`src/rtl/can_tx_scheduler.sv`:
```
// Purpose : round-robin scheduler feeding four frame requesters into one CAN packet layer,
//           with non-ack retry (gap-separated) and a per-attempt timeout abort.
// Latency : grant registered at the IDLE edge; tx_start rises the next cycle; done_pulse is registered.
// Backpressure: one job in flight; requesters hold req_valid until req_accept, then wait for done_pulse.
// Ports   : clk/rstn (async active-low); req_valid[4], req_data[128] (32 bits per requester),
//           req_accept/done_pulse/done_ok[4]; tx_start/tx_data[32]/tx_done/tx_acked to the packet
//           layer; busy, fail_cnt[8] (saturating), timeout_flag (sticky).
module can_tx_scheduler #(
    parameter logic [3:0]  MAX_RETRY = 4'd3,
    parameter logic [15:0] GAP_CYC   = 16'd16,
    parameter logic [23:0] TIMEOUT   = 24'd2000000
) (
    input  logic         clk,
    input  logic         rstn,
    input  logic [3:0]   req_valid,
    input  logic [127:0] req_data,
    output logic [3:0]   req_accept,
    output logic [3:0]   done_pulse,
    output logic [3:0]   done_ok,
    output logic         tx_start,
    output logic [31:0]  tx_data,
    input  logic         tx_done,
    input  logic         tx_acked,
    output logic         busy,
    output logic [7:0]   fail_cnt,
    output logic         timeout_flag
);

    typedef enum logic [1:0] {
        IDLE  = 2'd0,
        START = 2'd1,
        GAP   = 2'd2
    } state_t;

    state_t       state, state_nxt;
    logic [1:0]   last_grant, last_grant_nxt;
    logic [1:0]   cur, cur_nxt;
    logic [3:0]   retry_cnt, retry_cnt_nxt;
    logic [23:0]  timer, timer_nxt;
    logic [15:0]  gap_cnt, gap_cnt_nxt;
    logic [31:0]  tx_data_nxt;
    logic [3:0]   req_accept_nxt;
    logic [3:0]   done_pulse_nxt;
    logic [3:0]   done_ok_nxt;
    logic [7:0]   fail_cnt_nxt;
    logic         timeout_flag_nxt;

    // Round-robin search: first set request at or after last_grant+1.
    logic         grant_found;
    logic [1:0]   grant_idx;
    logic [1:0]   cand;

    always_comb begin
        grant_found = 1'b0;
        grant_idx   = 2'd0;
        cand        = 2'd0;
        for (int k = 0; k < 4; k++) begin
            cand = last_grant + 2'(k + 1);
            if (!grant_found && req_valid[cand]) begin
                grant_found = 1'b1;
                grant_idx   = cand;
            end
        end
    end

    // tx_start decodes the state register, so an async reset drops it immediately.
    assign tx_start = (state == START);
    assign busy     = (state != IDLE);

    always_ff @(posedge clk or negedge rstn) begin
        if (!rstn) begin
            state        <= IDLE;
            last_grant   <= 2'd3;
            cur          <= 2'd0;
            retry_cnt    <= 4'd0;
            timer        <= 24'd0;
            gap_cnt      <= 16'd0;
            tx_data      <= 32'd0;
            req_accept   <= 4'd0;
            done_pulse   <= 4'd0;
            done_ok      <= 4'd0;
            fail_cnt     <= 8'd0;
            timeout_flag <= 1'b0;
        end else begin
            state        <= state_nxt;
            last_grant   <= last_grant_nxt;
            cur          <= cur_nxt;
            retry_cnt    <= retry_cnt_nxt;
            timer        <= timer_nxt;
            gap_cnt      <= gap_cnt_nxt;
            tx_data      <= tx_data_nxt;
            req_accept   <= req_accept_nxt;
            done_pulse   <= done_pulse_nxt;
            done_ok      <= done_ok_nxt;
            fail_cnt     <= fail_cnt_nxt;
            timeout_flag <= timeout_flag_nxt;
        end
    end

    always_comb begin
        state_nxt        = state;
        last_grant_nxt   = last_grant;
        cur_nxt          = cur;
        retry_cnt_nxt    = retry_cnt;
        timer_nxt        = timer;
        gap_cnt_nxt      = gap_cnt;
        tx_data_nxt      = tx_data;
        req_accept_nxt   = 4'd0;
        done_pulse_nxt   = 4'd0;
        done_ok_nxt      = 4'd0;
        fail_cnt_nxt     = fail_cnt;
        timeout_flag_nxt = timeout_flag;

        case (state)
            IDLE: begin
                // The done_pulse cycle is spent here, so a new grant can never
                // coincide with the previous job's completion.
                if (grant_found) begin
                    tx_data_nxt    = req_data[{grant_idx, 5'b00000} +: 32];
                    req_accept_nxt = 4'b0001 << grant_idx;
                    cur_nxt        = grant_idx;
                    retry_cnt_nxt  = 4'd0;
                    timer_nxt      = 24'd0;
                    state_nxt      = START;
                end
            end

            START: begin
                // tx_done is examined before the timeout so a coincident result wins.
                if (tx_done) begin
                    if (tx_acked) begin
                        state_nxt      = IDLE;
                        done_pulse_nxt = 4'b0001 << cur;
                        done_ok_nxt    = 4'b0001 << cur;
                        last_grant_nxt = cur;
                    end else if (retry_cnt < MAX_RETRY) begin
                        retry_cnt_nxt = retry_cnt + 4'd1;
                        gap_cnt_nxt   = GAP_CYC;
                        state_nxt     = GAP;
                    end else begin
                        state_nxt      = IDLE;
                        done_pulse_nxt = 4'b0001 << cur;
                        last_grant_nxt = cur;
                        if (fail_cnt != 8'hFF) begin
                            fail_cnt_nxt = fail_cnt + 8'd1;
                        end
                    end
                end else if (timer == TIMEOUT - 24'd1) begin
                    // Timeout aborts the whole job; no retry is attempted.
                    state_nxt        = IDLE;
                    done_pulse_nxt   = 4'b0001 << cur;
                    last_grant_nxt   = cur;
                    timeout_flag_nxt = 1'b1;
                    if (fail_cnt != 8'hFF) begin
                        fail_cnt_nxt = fail_cnt + 8'd1;
                    end
                end else begin
                    timer_nxt = timer + 24'd1;
                end
            end

            GAP: begin
                // Loaded with GAP_CYC, so GAP lasts GAP_CYC cycles (values N..1).
                if (gap_cnt != 16'd0) begin
                    gap_cnt_nxt = gap_cnt - 16'd1;
                end
                if (gap_cnt <= 16'd1) begin
                    state_nxt = START;
                    timer_nxt = 24'd0;
                end
            end

            default: begin
                state_nxt = IDLE;
            end
        endcase
    end

endmodule

```
`config.mk`:
```
export PLATFORM = ihp-sg13g2
export DESIGN_NAME = can_tx_scheduler
export DESIGN_NICKNAME = d
export VERILOG_FILES = /design/src/rtl/can_tx_scheduler.sv
export SDC_FILE = /design/constraint.sdc
export NUM_CORES = 1
export LEC_CHECK = 0
export ABC_AREA = 1
export BUFFER_PORTS_ARGS = -buffer_cell sg13g2_buf_4
export CAP_MARGIN = 20
export CELL_PAD_IN_SITES_DETAIL_PLACEMENT = 1
export CELL_PAD_IN_SITES_GLOBAL_PLACEMENT = 2
export CORE_UTILIZATION = 30
export CTS_BUF_LIST = sg13g2_buf_16
export DETAILED_ROUTE_END_ITERATION = 16
export GPL_TIMING_DRIVEN = 0
export PLACE_DENSITY_LB_ADDON = 0.3
export SYNTH_ARGS = -nofsm -noshare
export SYNTH_HDL_FRONTEND = slang
export SYNTH_SLANG_ARGS = --single-unit
```
`constraint.sdc`:
```
create_clock -name clk -period 2.2 [get_ports clk]
set_input_delay 0.22 -clock clk [delete_from_list [all_inputs] [get_ports clk]]
set_output_delay 0.22 -clock clk [all_outputs]
set_load 0.02 [all_outputs]
```
`ihp-sg13g2_excerpts/config.mk`:
```
# From ihp-sg13g2/config.mk (excerpt)
# The design's config.mk overrides what is set with ?=.
export DONT_USE_CELLS += \
sg13g2_lgcp_1 \
sg13g2_sighold \
sg13g2_slgcp_1 \
sg13g2_dfrbp_2
export CORE_MARGIN ?= 17.5
export PLACE_DENSITY ?= 0.65
export MIN_ROUTING_LAYER    ?= Metal2
export MAX_ROUTING_LAYER    ?= Metal5
```
`ihp-sg13g2_excerpts/tech.lef`:
```
# From ihp-sg13g2/lef/sg13g2_tech.lef (excerpt)
LAYER Metal2
  TYPE ROUTING ;
  DIRECTION VERTICAL ;
  PITCH 0.48 ;
  WIDTH 0.20 ;
END Metal2
LAYER Metal3
  TYPE ROUTING ;
  DIRECTION HORIZONTAL ;
  PITCH 0.42 ;
  WIDTH 0.20 ;
END Metal3
LAYER Metal4
  TYPE ROUTING ;
  DIRECTION VERTICAL ;
  PITCH 0.48 ;
  WIDTH 0.20 ;
END Metal4
LAYER Metal5
  TYPE ROUTING ;
  DIRECTION HORIZONTAL ;
  PITCH 0.42 ;
  WIDTH 0.20 ;
END Metal5
# From ihp-sg13g2/lef/sg13g2_stdcell.lef (excerpt)
SITE CoreSite
  CLASS CORE ;
  SIZE 0.48 BY 3.78 ;
END CoreSite
```
`ihp-sg13g2_excerpts/setRC.tcl`:
```
# From ihp-sg13g2/setRC.tcl (excerpt)
# Resistance in kohm and capacitance in pF, per um of wire. Final timing uses extracted values instead.
set_layer_rc -layer Metal2 -resistance 2.53519E-03 -capacitance 1.69121E-04
set_layer_rc -layer Metal3 -resistance 1.54329E-03 -capacitance 1.82832E-04
set_layer_rc -layer Metal4 -resistance 6.31424E-04 -capacitance 1.66454E-04
set_layer_rc -layer Metal5 -resistance 6.84051E-04 -capacitance 8.57431E-05
set_wire_rc -signal -resistance 2.07259E-03 -capacitance 1.73072E-04
set_wire_rc -clock -resistance 2.48603E-03 -capacitance 1.44812E-04
```
`ihp-sg13g2_excerpts/cells.lib`:
```
/* Excerpt of the cell library that the flow read, with its values unchanged. Cells: for some kinds
   of gate, the type with the most instances after synthesis (run 1). Some cells of the worst setup
   path after layout (run 1) are included. Some of that path's arcs have their delay table, with
   only the index points near the path's slews and loads. Other cells, attributes and tables are
   omitted. */
/* ihp-sg13g2/lib/sg13g2_stdcell_typ_1p20V_25C.lib */
library (sg13g2_stdcell_typ_1p20V_25C) {
  delay_model : table_lookup;
  capacitive_load_unit (1,pf);
  leakage_power_unit : "1pW";
  time_unit : "1ns";
  voltage_unit : "1V";
  nom_temperature : 25;
  nom_voltage : 1.2;
  operating_conditions (sg13g2_stdcell_typ_1p20V_25C) {
    process : 1;
    temperature : 25;
    voltage : 1.2;
  }
  lu_table_template (TIMING_DELAY_7x7ds1) {
    variable_1 : input_net_transition;
    variable_2 : total_output_net_capacitance;
  }
  cell (sg13g2_a21oi_1) {
    area : 9.072;
    cell_leakage_power : 114.477;
    pin (Y) {
      direction : "output";
      function : "!((A1*A2)+B1)";
      max_capacitance : 0.3;
      timing () {
        related_pin : "A1";
        timing_sense : negative_unate;
        timing_type : combinational;
        cell_fall (TIMING_DELAY_7x7ds1) {
          index_1 ("0.0186, 0.0966, 0.174");
          index_2 ("0.001, 0.0234, 0.039");
          values ( \
            "0.0394872, 0.134277, 0.198303", \
            "0.0686326, 0.176287, 0.240891", \
            "0.0868663, 0.213236, 0.281434" \
          );
        }
      }
    }
    pin (A1) {
      direction : "input";
      capacitance : 0.00301392;
      rise_capacitance : 0.00298592;
      fall_capacitance : 0.00304192;
    }
    pin (A2) {
      direction : "input";
      capacitance : 0.00304949;
      rise_capacitance : 0.00309582;
      fall_capacitance : 0.00300316;
    }
    pin (B1) {
      direction : "input";
      capacitance : 0.00287829;
      rise_capacitance : 0.0029488;
      fall_capacitance : 0.00280779;
    }
  }
  cell (sg13g2_buf_4) {
    area : 14.5152;
    pin (X) {
      direction : "output";
      function : "A";
      max_capacitance : 1.2;
      timing () {
        related_pin : "A";
        timing_sense : positive_unate;
        timing_type : combinational;
        cell_rise (TIMING_DELAY_7x7ds1) {
          index_1 ("0.0186, 0.0966");
          index_2 ("0.001, 0.0936");
          values ( \
            "0.0708627, 0.146472", \
            "0.112562, 0.189354" \
          );
        }
      }
    }
    pin (A) {
      direction : "input";
      capacitance : 0.00370215;
      rise_capacitance : 0.0038592;
      fall_capacitance : 0.00354511;
    }
  }
  cell (sg13g2_dfrbpq_1) {
    area : 48.9888;
    cell_leakage_power : 510.516;
    pin (Q) {
      direction : "output";
      function : "IQ";
      max_capacitance : 0.3;
      timing () {
        related_pin : "CLK";
        timing_sense : non_unate;
        timing_type : rising_edge;
        cell_rise (TIMING_DELAY_7x7ds1) {
          index_1 ("0.0186, 0.0966, 0.174");
          index_2 ("0.001, 0.0234");
          values ( \
            "0.156312, 0.221556", \
            "0.193883, 0.259702", \
            "0.219552, 0.28525" \
          );
        }
      }
    }
    pin (CLK) {
      direction : "input";
      capacitance : 0.00276968;
      rise_capacitance : 0.00296935;
      fall_capacitance : 0.00253673;
    }
    pin (D) {
      direction : "input";
      capacitance : 0.00141962;
      rise_capacitance : 0.00140953;
      fall_capacitance : 0.00142972;
    }
    pin (RESET_B) {
      direction : "input";
      capacitance : 0.00508666;
      rise_capacitance : 0.00509659;
      fall_capacitance : 0.00507838;
    }
    ff (IQ,IQN) {
      clear : "RESET_B'";
      clocked_on : "CLK";
      next_state : "D";
    }
  }
  cell (sg13g2_inv_4) {
    area : 10.8864;
    pin (Y) {
      direction : "output";
      function : "!(A)";
      max_capacitance : 1.2;
      timing () {
        related_pin : "A";
        timing_sense : negative_unate;
        timing_type : combinational;
        cell_fall (TIMING_DELAY_7x7ds1) {
          index_1 ("0.0186, 0.0966, 0.174");
          index_2 ("0.001, 0.0936, 0.156");
          values ( \
            "0.0162646, 0.0721143, 0.106943", \
            "0.0319803, 0.117677, 0.155566", \
            "0.0399339, 0.151627, 0.196367" \
          );
        }
      }
    }
    pin (A) {
      direction : "input";
      capacitance : 0.0112211;
      rise_capacitance : 0.0114223;
      fall_capacitance : 0.0110198;
    }
  }
  cell (sg13g2_nand2_1) {
    area : 7.2576;
    cell_leakage_power : 81.2456;
    pin (Y) {
      direction : "output";
      function : "!(A*B)";
      max_capacitance : 0.3;
      timing () {
        related_pin : "A";
        timing_sense : negative_unate;
        timing_type : combinational;
        cell_fall (TIMING_DELAY_7x7ds1) {
          index_1 ("0.0186, 0.0966, 0.174");
          index_2 ("0.001, 0.0234");
          values ( \
            "0.0301493, 0.124142", \
            "0.0529312, 0.165599", \
            "0.0657727, 0.201198" \
          );
        }
      }
    }
    pin (A) {
      direction : "input";
      capacitance : 0.00288593;
      rise_capacitance : 0.00292764;
      fall_capacitance : 0.00284422;
    }
    pin (B) {
      direction : "input";
      capacitance : 0.00297812;
      rise_capacitance : 0.00309603;
      fall_capacitance : 0.0028602;
    }
  }
  cell (sg13g2_nor2_1) {
    area : 7.2576;
    cell_leakage_power : 82.9235;
    pin (Y) {
      direction : "output";
      function : "!(A+B)";
      max_capacitance : 0.3;
    }
    pin (A) {
      direction : "input";
      capacitance : 0.00304068;
      rise_capacitance : 0.00301218;
      fall_capacitance : 0.00306918;
    }
    pin (B) {
      direction : "input";
      capacitance : 0.00291906;
      rise_capacitance : 0.00299277;
      fall_capacitance : 0.00284534;
    }
  }
  cell (sg13g2_nor2_2) {
    area : 10.8864;
    pin (Y) {
      direction : "output";
      function : "!(A+B)";
      max_capacitance : 0.3;
      timing () {
        related_pin : "B";
        timing_sense : negative_unate;
        timing_type : combinational;
        cell_rise (TIMING_DELAY_7x7ds1) {
          index_1 ("0.0186, 0.0966, 0.174");
          index_2 ("0.0234, 0.039");
          values ( \
            "0.0993172, 0.144975", \
            "0.133242, 0.179925", \
            "0.161613, 0.212425" \
          );
        }
      }
    }
    pin (A) {
      direction : "input";
      capacitance : 0.00580332;
      rise_capacitance : 0.0057576;
      fall_capacitance : 0.00584904;
    }
    pin (B) {
      direction : "input";
      capacitance : 0.00560432;
      rise_capacitance : 0.00575112;
      fall_capacitance : 0.00545751;
    }
  }
}
```
* After elaboration in Yosys (flattened, before gate mapping) *
Index checks and enable logic that the tools add are counted.

word-level totals
  register bits = 103
  input port bits = 136
  output and inout port bits = 55
  word-level logic and storage cells = 123

operators by class
  add/subtract/negate cells = 7
  magnitude comparators = 6
  eq/ne operators = 16
  shift operators = 3
  mux-type cells = 57
  bitwise logic cells = 1
  reductions and logical operators = 21

operators by type and width
  kind                                                                     number
  128-bit by 8-bit indexed part select with 32-bit output                  1
  24-bit 2-to-1 mux                                                        4
  24-bit case mux with 3 select lines                                      1
  16-bit 2-to-1 mux                                                        4
  4-bit 2-to-1 mux                                                         14
  8-bit 2-to-1 mux                                                         5
  16-bit case mux with 2 select lines                                      1
  2-bit 2-to-1 mux                                                         14
  24-bit by 1-bit adder with 24-bit output, second input constant          1
  24-bit by 21-bit equality test with 1-bit output, second input constant  1
  16-bit by 1-bit <= comparator with 1-bit output, second input constant   1
  2-bit != test, second input constant                                     8
  16-bit nonzero test                                                      1
  16-bit by 1-bit subtractor with 16-bit output, second input constant     1
  5-bit AND reduction                                                      3
  2-bit by 3-bit < comparator with 1-bit output, second input constant     4
  3-bit AND reduction                                                      3
  8-bit by 1-bit adder with 8-bit output, second input constant            1
  1-bit binary-select mux with 2-bit select                                4
  1-bit 2-to-1 mux                                                         8
  8-bit != test, second input constant                                     1
  4-bit case mux with 2 select lines                                       1
  2-bit nonzero test                                                       4
  1-bit by 2-bit left shift with 4-bit output, first input constant        2
  other kinds (17)                                                         23

* Longest topological paths before layout *
Gate-level depths: netlist (run 1).

  word-level depth = 16
  depth in mapped cells = 17
  mapped depth without buffers = 14

* Worst setup path before layout (run 1) *
OpenSTA, ideal clock, no wires.

  path kind = register to register
  from = register state[0]
  to = register timer[23]
  arrival = 1326 ps
  setup slack = 756 ps
  stages on the path, launching flop included = 14
  period minus slack after synthesis = 1444 ps
  cell sequence = dfrbpq_1 inv_2 nor2_2 inv_2 nor2_1 nand2_1 a21oi_2 nand3_1 buf_4 nor3_2 nand3_1 nand2_1 nand2_2 nor2b_2

between the ends
  longest elaborated chain between the ends = 3

ends and longest elaborated chain
  what                                                           line  RTL
  from (decl)                                                    35    state_t state, state_nxt;
  from (signal assigned)                                         85    state <= state_nxt;
  2-bit by 1-bit equality test with 1-bit output (*)             -
  named net tx_start                                             20    output logic tx_start,
  2-bit != test (no line) or 3-bit nonzero test (tied branches)  -
  5-bit AND reduction (no line)                                  -
  to (signal assigned)                                           89    timer <= timer_nxt;
  to (decl)                                                      39    logic [23:0] timer, timer_nxt;

Mark *: on every way through the listed nets, which the timed path passes. The rest lies on a longest branch.
A chain may end at the register's enable or synchronous reset.

* Final worst setup path (run 1) *
  from = register last_grant[0]
  to = register tx_data[12]

between the ends
  longest elaborated chain between the ends = 14

ends and longest elaborated chain
  what                                                                                            line  RTL
  from (decl)                                                                                     36    logic [1:0] last_grant, last_grant_nxt;
  from (signal assigned)                                                                          86    last_grant <= last_grant_nxt;
  2-bit by 1-bit adder with 2-bit output                                                          58    cand = last_grant + 2'(k + 1);
  1-bit binary-select mux with 2-bit select                                                       59    if (!grant_found && req_valid[cand]) begin
  1-bit 2-to-1 mux (not written as such)                                                          59
  1-bit 2-to-1 mux                                                                                59
  1-bit zero test                                                                                 59
  1-bit logical AND                                                                               59
  1-bit 2-to-1 mux                                                                                59
  1-bit zero test                                                                                 59
  1-bit logical AND                                                                               59
  1-bit 2-to-1 mux                                                                                59
  1-bit zero test                                                                                 59
  1-bit logical AND                                                                               59
  2-bit 2-to-1 mux or 1-bit 2-to-1 mux (tied branches)                                            59
  128-bit by 8-bit indexed part select with 32-bit output or 2-bit AND reduction (tied branches)  -
  to (signal assigned)                                                                            91    tx_data <= tx_data_nxt;
  to (decl)                                                                                       21    output logic [31:0] tx_data,

Parallel ways exist; a longest one is shown, timed or not. The select of a mux whose other input is x is not followed.

* Use of the excerpt's cells after synthesis (run 1) *
cells by type
  library cell      number  total area (um2)
  nand2_1           121     878.2
  dfrbpq_1          103     5045.8
  nor2_1            92      667.7
  a21oi_1           72      653.2
  nor2_2            6       65.3
  buf_4             2       29.0
  other types (23)  308     2783.3
  total             704     10122.5

* Cell delays on the worst setup path of the routed design (run 1) *
Loads are pin plus wire capacitance. Wire resistance can move a delay away from a plain table lookup.

start of the path
  path kind = register to register
  clock arrival at the launching flip-flop = 0.2223 ns

arc by arc
  library cell  arc     transitions  wire delay to the input (ns)  input slew (ns)  fanout  load capacitance (pF)  cell delay (ns)
  dfrbpq_1      CLK->Q  rise->rise   0.0000                        0.0246           3       0.0182                 0.2094
  buf_8         A->X    rise->rise   0.0002                        0.0818           3       0.0132                 0.0913
  buf_4         A->X    rise->rise   0.0001                        0.0231           8       0.0410                 0.1057
  nand2_1       A->Y    rise->fall   0.0003                        0.0556           1       0.0089                 0.0771
  o21ai_1       B1->Y   fall->rise   0.0001                        0.0656           2       0.0116                 0.0828
  nand2_1       A->Y    rise->fall   0.0002                        0.1457           1       0.0038                 0.0769
  nor2b_2       B_N->Y  fall->fall   0.0000                        0.0551           4       0.0154                 0.1062
  nand2_1       A->Y    fall->rise   0.0001                        0.0407           2       0.0096                 0.0557
  nor3_1        C->Y    rise->fall   0.0001                        0.0549           1       0.0053                 0.0463
  nor2_1        A->Y    fall->rise   0.0001                        0.0365           1       0.0046                 0.0689
  buf_4         A->X    rise->rise   0.0000                        0.0581           3       0.0162                 0.1044
  buf_4         A->X    rise->rise   0.0001                        0.0342           8       0.0510                 0.1198
  inv_4         A->Y    rise->fall   0.0007                        0.0656           8       0.0466                 0.0616
  nor2_2        B->Y    fall->rise   0.0005                        0.0500           5       0.0364                 0.1511
  buf_2         A->X    rise->rise   0.0002                        0.1640           3       0.0224                 0.1482
  buf_2         A->X    rise->rise   0.0005                        0.0594           8       0.0450                 0.1428
  a21oi_1       A1->Y   rise->fall   0.0013                        0.1006           1       0.0072                 0.0995
  a21oi_1       A2->Y   fall->rise   0.0001                        0.0711           1       0.0035                 0.0892

at the end point
  arrival = 2.0639 ns
  data required time = 2.2890 ns
  setup slack = 0.2251 ns

==> summary.md, run 1 <==
| Metric | Value |
|---|---|
| Post-Layout Cell Count | 976 |
| Well tap count | 0 |
| Global-route usage over all layers | 8.90% |
| Peak supply drop | 5730 uV |
| Initial antenna violation count | 0 |
| Die Span Y | 219 um |
| H-tree Lvls | 4 |
| Pwr per Cell Area | 337 nW/um^2 |
| Power Total | 4.79 mW |
| First-pass GRT wire length | 47300 um |
| Layout cell share with drive strength beyond 1 | 26.2% |
| Final nets | 1105 |
| Crit path kind | reg -> reg |
| Worst skew pair latency | 0.22 ns |
| Gr ovfl total | 0 |
| Final setup viols | 0 |
| Hold Crit Class | in -> reg |
| CTS tree | built |
| Simple-Gate Fraction of Synth Area | 33.3% |
| Final WL | 31400 um |
| Routed Metal3 length | 14900 um |
| Root Buffer | buf_16 |
| Average routed wire per standard cell | 32.2 um |
| Util after Layout | 42.7% |
| Initial DRC count | 194 |
| RSZ-0062 raised after global routing | true |
| Commonest cells in the synthesized netlist | nand2_1 (121), dfrbpq_1 (103), nor2_1 (92) |
| Total CTS buffers | 17 |
| CTS clk-pin slew, worst paths | 0.03 ns |
| Max-slew violations | 0 |
| Area leader, netlist | dfrbpq_1 |
| Sequential share of power | 53.8% |
| Post-synthesis instance area | 10100 um^2 |
| Startpoint Class | flip-flop |
| Fill count | 2363 |
| Slew HR | 88.3% |
| Vias in the first global route | 6425 |
| Compound-cell area share of the yosys netlist | 9.77% |
| Clk_skew | 0.0142 ns |
| Combinational power share | 10.9% |
| Dpl cells | 945 |
| Clock Power Share | 35.2% |
| I/O pin total | 191 |
| Synthesized instance count | 704 |
| Slowest Stage Delay on Critical Path | 0.21 ns |
| DR vias | 5707 |
| Sw Ratio | 17.6% |
| Sw Pwr | 0.843 mW |
| Placeable Area | 33300 um^2 |
| # hold bufs at CTS | 0 |
| Multiplexer share of the synthesized area | 0% |
| Area of the die | 47800 um^2 |
| Largest family of logic cells by synthesized area | simple AND/OR/NAND/NOR gates |
| Critical-path cell list | buf_8, buf_4, nand2_1, o21ai_1, nand2_1, nor2b_2, nand2_1, nor3_1, nor2_1, buf_4, buf_4, inv_4, nor2_2, buf_2, buf_2, a21oi_1, a21oi_1 |
| Synth top area cells | dfrbpq_1 (50%), nand2_1 (8.7%), nand3_1 (7.6%) |
| Worst path slowest cell | dfrbpq_1 |
| Std cell rows | 48 |
| DR top layer | Metal5 |
| FMAX | 506 MHz |
| Syn Area/Cell | 14.4 um^2 |
| Max-fanout violation count | 1 |
| Post-synth top area share | 49.8% |
| Input/output buffers | 190 |
| Top delay family on crit path | buffers and inverters |
| Slew @ Worst Pin | 0.293 ns |
| HPWL after DPL | 26200 um |
| GPL Wtd Cong | 0.625 |
| Status | finished, violations left |
| Worst endpoint data arrival time | 2.06 ns |
| Net Count, Synth | 840 |
| Final worst path period need | 1.97 ns |
| Layout area overhead | 40.4% |
| Synth Flop Type | dfrbpq_1 |
| Pin count of the biggest net entering global routing | 17 |
| Clock sinks | 103 |
| Pre-antenna DRT Iters | 4 |
| Starting Density | 30.4% |
| Crit path max fanout | 8 |
| DR vias/cell | 5.85 |
| Crit. End Element | flip-flop |
| CP required | 2.29 ns |
| DR WL Metal4 | 369 um |
| Flops & latches, synth | 103 |
| DRT antenna net count | 0 |
| WHS | 0.226 ns |
| Top-count cell post-synth | nand2_1 |
| Cell-internal power | 3.95 mW |
| Maxcap violations | 0 |
| Clock tree buffer depth | 2 |
| # diodes | 0 |
| Static Leakage | 1200 nW |
| Final hold vios | 0 |
| Die X | 219 um |
| Sequential fraction of the synthesis area | 49.8% |
| Synth cell types | 29 |
| Failing checks | max-fanout violations |
| Tcrit/Tclk final | 89.8% |
| Buf/Inv on CP | 7 |
| Ys Warns | 1 |
| WL Metal2 | 16200 um |
| XOR/XNOR Fraction of Synth Area | 1.00% |
| Residual DRC | 0 |
[cells in the final DEF (no fill, tap or decap), types with 10 or more instances in the layout]
cell	count
buf_4	199
nand2_1	121
dfrbpq_1	103
nor2_1	92
nand3_1	85
a21oi_1	72
inv_1	65
buf_1	60
nor3_1	28
o21ai_1	27
and3_1	27
buf_2	17
buf_16	17
nand4_1	10
[cells by family after synthesis]
logic type | Yosys count
simple gates | 395
flops | 103
buf+inv | 93
xor+xnor | 7
compound gates | 106
[state kept, by name, indices dropped and copies added (netlist names)]
signal and flops:
timeout_flag 1, retry_cnt 4, gap_cnt 16, req_accept 4, cur 2, timer 24, last_grant 2, done_ok 4
state 2, done_pulse 4, tx_data 32, fail_cnt 8
[final timing paths]
| kind | cells after the start | end | slack, ns | from |
|---|---|---|---|---|
| min reg2reg | 2 | retry_cnt[3] | 0.28 | retry_cnt[3] |
| max in group asynchronous | 5 | req_accept[0] | 1.11 | rstn |
| max | 17 | tx_data[12] | 0.23 | last_grant[0] |
| max reg2reg | 17 | tx_data[12] | 0.23 | last_grant[0] |
| min in group asynchronous | 3 | req_accept[3] | 0.51 | rstn |
| min | 3 | tx_data[28] | 0.23 | req_data[60] |
[per-stage QoR]
| step | setup WS [ns] | instance area, um^2 | setup TNS (ns) |
|---|---|---|---|
| after floorplan | 0.756 | 10100 | 0 |
| after global placement | 0.385 | 12900 | 0 |
| after detailed placement | -0.119 | 13300 | -2.12 |
| after CTS | 0.0308 | 14100 | 0 |
| after global routing | -0.0295 | 14200 | -0.137 |
| final | 0.225 | 14200 | 0 |
[cell type report]
class | instances | area, um^2 | share of cell area, %
inverter | 60 | 337 | 2.37
buffer | 33 | 321 | 2.26
clock inverter | 9 | 49.0 | 0.345
multi-input combinational | 508 | 4460 | 31.4
sequential | 103 | 5050 | 35.5
clock buffer | 17 | 771 | 5.43
timing repair buffer | 246 | 3230 | 22.7
[power groups by stage]
| stage | registers, mW | logic, mW | clock network [mW] |
|---|---|---|---|
| final | 2.58 | 0.524 | 1.69 |
| after global routing | 2.58 | 0.568 | 1.79 |
| after CTS | 2.58 | 0.515 | 1.72 |
| after detailed placement | 2.60 | 0.511 | 0 |
| after global placement | 2.60 | 0.485 | 0 |
| after floorplan | 2.63 | 0.137 | 0 |
[per-layer routing]
metal   track usage, %  vias to the layer above
Metal4               0                        2
Metal1               -                     2963
Metal5               0                        -
Metal2            21.3                     2686
Metal3            14.9                       56
[worst register-to-register path: stages (launching register included)]
cell	delay, ns
dfrbpq_1	0.21
buf_8	0.09
buf_4	0.11
nand2_1	0.08
o21ai_1	0.08
nand2_1	0.08
nor2b_2	0.11
nand2_1	0.06
nor3_1	0.05
nor2_1	0.07
buf_4	0.10
buf_4	0.12
inv_4	0.06
nor2_2	0.15
buf_2	0.15
buf_2	0.14
a21oi_1	0.10
a21oi_1	0.09
[repair_timing]
action	CTS	global route
setup buffers	0	5
resized for setup	12	17
pin swaps	0	3
setup endpoints to repair	30	48
No activity file was read; power rests on OpenSTA's default activity.
==> inputs of run 2 (changes only) <==
--- a/config.mk
+++ b/config.mk
@@ -14,7 +14,7 @@
 export CTS_BUF_LIST = sg13g2_buf_16
 export DETAILED_ROUTE_END_ITERATION = 16
 export GPL_TIMING_DRIVEN = 0
-export PLACE_DENSITY_LB_ADDON = 0.3
+export PLACE_DENSITY_LB_ADDON = 0.05
 export SYNTH_ARGS = -nofsm -noshare
 export SYNTH_HDL_FRONTEND = slang
 export SYNTH_SLANG_ARGS = --single-unit
==> summary.md, run 2 (synthesis gave the netlist of run 1 again) <==
| Metric | Value |
|---|---|
| Status | finished, violations left |
| Failing checks | max-fanout violations |
| Die Span Y | 219 um (unchanged) |
| WHS | 0.223 ns (-0.00322 ns) |
| Largest Register | tx_data |
| Input/output buffers | 190 (unchanged) |
| Util after Layout | 42.6% (-0.14 points) |
| Starting Density | 30.4% (unchanged) |
| DRT antenna net count | 0 (unchanged) |
| I/O pin total | 191 (unchanged) |
| Initial DRC count | 245 (+26%) |
| Crit. End Element | flip-flop |
| Largest regs | tx_data: 32 flops, timer: 24 flops, gap_cnt: 16 flops |
| # hold bufs at CTS | 0 (unchanged) |
| Residual DRC | 0 (unchanged) |
| Hold Crit Class | in -> reg |
| DR WL Metal4 | 349 um (-5.4%) |
| CP required | 2.29 ns (about the same) |
| Worst endpoint data arrival time | 2.12 ns (+0.06 ns) |
| Worst path slowest cell | dfrbpq_1 |
| Placeable Area | 33300 um^2 (unchanged) |
| Final setup viols | 0 (unchanged) |
| HPWL after DPL | 27200 um (+3.9%) |
| Global-route usage over all layers | 9.22% (+0.31 points) |
| Most frequent cells in the layout | buf_4 (197), nand2_1 (121), dfrbpq_1 (103) |
| CTS tree | built |
| Worst slack, placed | -0.262 ns (-0.143 ns) |
| FMAX | 493 MHz (-2.5%) |
| DR vias/cell | 5.89 (+0.76%) |
| Gr ovfl total | 0 (unchanged) |
| First-pass GRT wire length | 48700 um (+2.9%) |
| Initial antenna violation count | 0 (unchanged) |
| Std cell rows | 48 (unchanged) |
| Final worst setup slack | 0.174 ns (-0.0515 ns) |
| Layout cell share with drive strength beyond 1 | 26.5% (+0.24 points) |
| Root Buffer | buf_16 |
| RSZ-0062 raised after global routing | false |
| Setup_tns | 0 ns (unchanged) |
| Well tap count | 0 (unchanged) |
| Max-fanout violation count | 1 (unchanged) |
| Slew HR | 87.9% (-0.43 points) |
| Clock sinks | 103 (unchanged) |
| Leading cell type in the layout, fill and taps excluded | buf_4 |
| Max-slew violations | 0 (unchanged) |
| Static Leakage | 1210 nW (+0.13%) |
| Final worst path period need | 2.03 ns (+0.0515 ns) |
| Layout area overhead | 40.0% |
| WL Metal2 | 17400 um (+7.7%) |
| Slew @ Worst Pin | 0.304 ns (+0.0109 ns) |
| Startpoint Class | flip-flop |
| Pwr per Cell Area | 340 nW/um^2 (+0.77%) |
| H-tree Lvls | 4 (unchanged) |
| Clock tree buffer depth | 2 (unchanged) |
| Worst skew pair latency | 0.22 ns (about the same) |
| Die X | 219 um (unchanged) |
| DR vias | 5721 (+0.25%) |
| Max FFs per register | 32 (unchanged) |
| Power Total | 4.81 mW (+0.44%) |
| Pin count of the biggest net entering global routing | 17 (unchanged) |
| Vias in the first global route | 6415 (-0.16%) |
| Crit path kind | reg -> reg |
| Area of the die | 47800 um^2 (unchanged) |
| Final nets | 1100 (-0.45%) |
| Final hold vios | 0 (unchanged) |
| Maxcap violations | 0 (unchanged) |
| GPL Wtd Cong | 0.616 (-1.4%) |
| Total CTS buffers | 17 (unchanged) |
| Slowest Stage Delay on Critical Path | 0.21 ns (about the same) |
| Average routed wire per standard cell | 33.6 um (+4.3%) |
| Pre-antenna DRT Iters | 4 (unchanged) |
| CTS clk-pin slew, worst paths | 0.03 ns (about the same) |
| Most common cell on crit path | buf_4 |
| Crit path max fanout | 8 (unchanged) |
| # diodes | 0 (unchanged) |
| Final WL | 32600 um (+3.7%) |
| Peak supply drop | 7570 uV (+32%) |
| Tcrit/Tclk final | 92.1% (+2.3 points) |
| Routed Metal3 length | 14800 um (-0.33%) |
| Critical-path cell list | buf_8, buf_4, xnor2_1, inv_1, nand2_1, inv_1, o21ai_1, nand2_1, nor2_1, buf_4, buf_4, inv_4, nor2_2, buf_8, buf_4, nand2_1, and3_1, a21oi_1 |
| Clk_skew | 0.00611 ns (-0.00807 ns) |
-- run 2: changes by cell type in the layout (fill, tap and decap cells not counted) --
cell | before | now
buf_1 | 60 | 54
buf_2 | 17 | 20
buf_4 | 199 | 197
-- run 2: repair_timing --
| item | CTS | global route |
|---|---|---|
| cloned | 0 | 0 |
| gates resized for setup | 13 | 15 |
| endpoints found under the setup margin | 29 | 30 |
| pin swaps | 1 | 2 |
| setup buffers | 1 | 2 |
-- run 2: metrics by stage --
step           std cells  area, um^2
2_1_floorplan        704       10100
3_5_place_dp         942       13200
3_3_place_gp         894       12900
4_1_cts              969       14100
5_1_grt              971       14200
6_report             971       14200
-- run 2: path summary, 6_finish.rpt --
kind | startpoint | to | slack [ns] | cells past startpoint
setup / recovery | last_grant[0] | tx_data[21] | 0.17 | 18
hold / removal | req_data[52] | tx_data[20] | 0.22 | 3
setup reg to reg | last_grant[0] | tx_data[21] | 0.17 | 18
hold reg to reg | retry_cnt[3] | retry_cnt[3] | 0.28 | 2
max in group asynchronous | rstn | cur[0] | 1.15 | 4
min in group asynchronous | rstn | timer[4] | 0.36 | 2
-- run 2: critical path, delay by kind of cell (launching register included) --
| family | cells | cell delay [ns] |
|---|---|---|
| buf+inv | 9 | 0.85 |
| flops | 1 | 0.21 |
| xor+xnor | 1 | 0.10 |
| compound gates | 2 | 0.19 |
| simple gates | 6 | 0.54 |
-- run 2: layout make-up --
cell class              count  area [um^2]
multi-input cells         508         4460
clock buffers              17          771
flip-flops and latches    103         5050
clock inverters             9         49.0
plain buffers              33          319
inverters                  60          337
repair buffers            241         3180
fillers                  2357        19100
-- run 2: report_power, final --
group | internal [mW] | switching, mW
sequential | 2.55 | 0.0279
clock | 1.13 | 0.584
combinational | 0.270 | 0.254
-- run 2: layer usage --
metal   track usage (%)  part of all wire, %  up-vias
Metal5                0                    0        -
Metal3             14.8                   45       68
Metal4            0.120                  1.1        0
Metal2             22.8                   53     2699
Metal1                -                    -     2954
==> inputs of run 3 (changes only) <==
--- a/config.mk
+++ b/config.mk
@@ -10,7 +10,7 @@
 export CAP_MARGIN = 20
 export CELL_PAD_IN_SITES_DETAIL_PLACEMENT = 1
 export CELL_PAD_IN_SITES_GLOBAL_PLACEMENT = 2
-export CORE_UTILIZATION = 30
+export CORE_UTILIZATION = 29
 export CTS_BUF_LIST = sg13g2_buf_16
 export DETAILED_ROUTE_END_ITERATION = 16
 export GPL_TIMING_DRIVEN = 0
==> constraint.sdc (replaced) <==
create_clock -name clk -period 1.7 [get_ports clk]
set_input_delay 0.17 -clock clk [delete_from_list [all_inputs] [get_ports clk]]
set_output_delay 0.17 -clock clk [all_outputs]
set_load 0.02 [all_outputs]
==> summary.md, run 3 (synthesis gave the netlist of run 1 again) <==
| Metric | Value |
|---|---|
| Post-Layout Cell Count | 1014 (+4.4%) |
| Final nets | 1143 (+3.9%) |
| Clock tree buffer depth | 2 (unchanged) |
| HPWL after DPL | 26500 um (-2.7%) |
| WL Metal2 | 17900 um (+2.5%) |
| Slew HR | 86.0% (-1.9 points) |
| Maxcap violations | 0 (unchanged) |
| Max-fanout violation count | 1 (unchanged) |
| Total CTS buffers | 17 (unchanged) |
| Input/output buffers | 190 (unchanged) |
| Power Total | 6.41 mW (+33%) |
| Final hold vios | 0 (unchanged) |
| Largest regs | tx_data: 32 flops, timer: 24 flops, gap_cnt: 16 flops |
| CTS clk-pin slew, worst paths | 0.03 ns (about the same) |
| Final worst setup slack | -0.101 ns (-0.274 ns) |
| Average routed wire per standard cell | 32.4 um (-3.5%) |
| # diodes | 0 (unchanged) |
| Final worst path period need | 1.80 ns (-0.226 ns) |
| DR vias | 5893 (+3.0%) |
| Placeable Area | 34500 um^2 (+3.7%) |
| Largest Register | tx_data |
| Global-route usage over all layers | 8.92% (-0.29 points) |
| DR vias/cell | 5.81 (-1.4%) |
| Std cell rows | 49 (+2.1%) |
| Final setup viols | 37 (+37) |
| DR WL Metal4 | 1120 um (+220%) |
| # hold bufs at CTS | 0 (unchanged) |
| Design area | 15800 um^2 (+11%) |
| Worst skew pair latency | 0.22 ns (about the same) |
| Peak supply drop | 7460 uV (-1.4%) |
| Clock sinks | 103 (unchanged) |
| Clk_skew | 0.00633 ns (+0.000216 ns) |
| Most frequent cells in the layout | buf_4 (199), dfrbpq_1 (102), nand3_1 (85) |
| GPL Wtd Cong | 0.579 (-6.0%) |
| Layout area overhead | 55.9% |
| DR top layer | Metal4 |
| Well tap count | 0 (unchanged) |
| Worst slack, placed | -0.687 ns (-0.425 ns) |
| CTS tree | built |
| Leading cell type in the layout, fill and taps excluded | buf_4 |
| Die Span Y | 222 um (+1.4%) |
| Placed Area | 13200 um^2 (about the same) |
| Pwr per Cell Area | 406 nW/um^2 (+20%) |
| R2R setup slack | -0.10 ns (-0.27 ns) |
| Util after Layout | 45.8% (+3.2 points) |
| Die X | 222 um (+1.4%) |
| Area of the die | 49200 um^2 (+2.9%) |
| Starting Density | 29.3% (-1.1 points) |
| Initial DRC count | 172 (-30%) |
| Routed Metal3 length | 13900 um (-6.5%) |
| Layout cell share with drive strength beyond 1 | 36.9% (+10 points) |
| First-pass GRT wire length | 48300 um (-0.67%) |
| Max FFs per register | 32 (unchanged) |
| FMAX | 555 MHz (+13%) |
| Gr ovfl total | 0 (unchanged) |
| Pin count of the biggest net entering global routing | 17 (unchanged) |
| Max-slew violations | 0 (unchanged) |
| Crit. End Element | flip-flop |
| CP required | 1.80 ns (-0.49 ns) |
| Slew @ Worst Pin | 0.351 ns (+0.0477 ns) |
| Pre-antenna DRT Iters | 4 (unchanged) |
| Static Leakage | 1220 nW (+1.1%) |
| H-tree Lvls | 4 (unchanged) |
| Dpl cells | 943 (+0.11%) |
| Tcrit/Tclk final | 106% (+14 points) |
| Crit path max fanout | 8 (unchanged) |
| RSZ-0062 raised after global routing | true |
| Initial antenna violation count | 0 (unchanged) |
| Failing checks | max-fanout violations, negative setup slack |
| Residual DRC | 0 (unchanged) |
| Startpoint Class | flip-flop |
| Worst endpoint data arrival time | 1.90 ns (-0.22 ns) |
| Root Buffer | buf_16 |
| Final WL | 32900 um (+0.73%) |
| Status | finished, violations left |
| I/O pin total | 191 (unchanged) |
| Hold Crit Class | in -> reg |
| DRT antenna net count | 0 (unchanged) |
| Crit path kind | reg -> reg |
| Vias in the first global route | 6376 (-0.61%) |
-- run 3: changes by cell type in the layout (fill, tap and decap cells not counted), sizes merged --
cell	delta
buf	+43
-- run 3: final cells by class --
class | instances | area, um^2
Fill cell | 2367 | 18700
Sequential cell | 103 | 5050
Multi-Input combinational cell | 508 | 4790
Timing Repair Buffer | 288 | 4270
Clock buffer | 17 | 771
Buffer | 29 | 481
Inverter | 60 | 376
Clock inverter | 9 | 49.0
-- run 3: power by group --
part	total, mW	switching (mW)	internal, mW
Clock	2.20	0.741	1.46
Combinational	0.874	0.379	0.495
Sequential	3.34	0.0357	3.30
-- run 3: critical path, cell delays in order, from the launching register on --
cell	delay [ns]
dfrbpq_2	0.19
buf_8	0.08
buf_16	0.07
o21ai_1	0.17
buf_1	0.12
nor2_2	0.05
nor2_2	0.08
nand2_2	0.05
o21ai_1	0.05
o21ai_1	0.08
buf_4	0.10
buf_8	0.08
nor2_2	0.14
buf_8	0.13
buf_16	0.08
nand2_2	0.04
nand4_1	0.06
nand2_1	0.07
nand2_1	0.04
-- run 3: timing repair --
action,4_1_cts,5_1_grt
resized for setup,145,73
setup buffers,36,23
pin swaps,32,35
setup endpoints to repair,60,63
-- run 3: path summary, 6_finish.rpt --
kind                           endpoint           from  cells past startpoint
setup / recovery            tx_data[31]  last_grant[0]                     18
hold / removal               tx_data[0]   req_data[32]                      3
setup reg to reg            tx_data[31]  last_grant[0]                     18
hold reg to reg            retry_cnt[3]   retry_cnt[3]                      2
max in group asynchronous    gap_cnt[1]           rstn                      5
min in group asynchronous    tx_data[6]           rstn                      2
-- run 3: per-layer routing --
| metal | global-route usage [%] | vias up |
|---|---|---|
| Metal5 | 0 | - |
| Metal2 | 22.5 | 2766 |
| Metal3 | 13.5 | 92 |
| Metal1 | - | 3035 |
| Metal4 | 0.573 | 0 |
-- run 3: per-stage QoR --
step / setup TNS, ns / hold slack, ns
floorplan: 0 / 0.253
global placement: -1.25 / 0.263
detailed placement: -27.67 / 0.267
CTS: -1.24 / 0.160
global route: -6.63 / 0.147
finish: -2.21 / 0.164
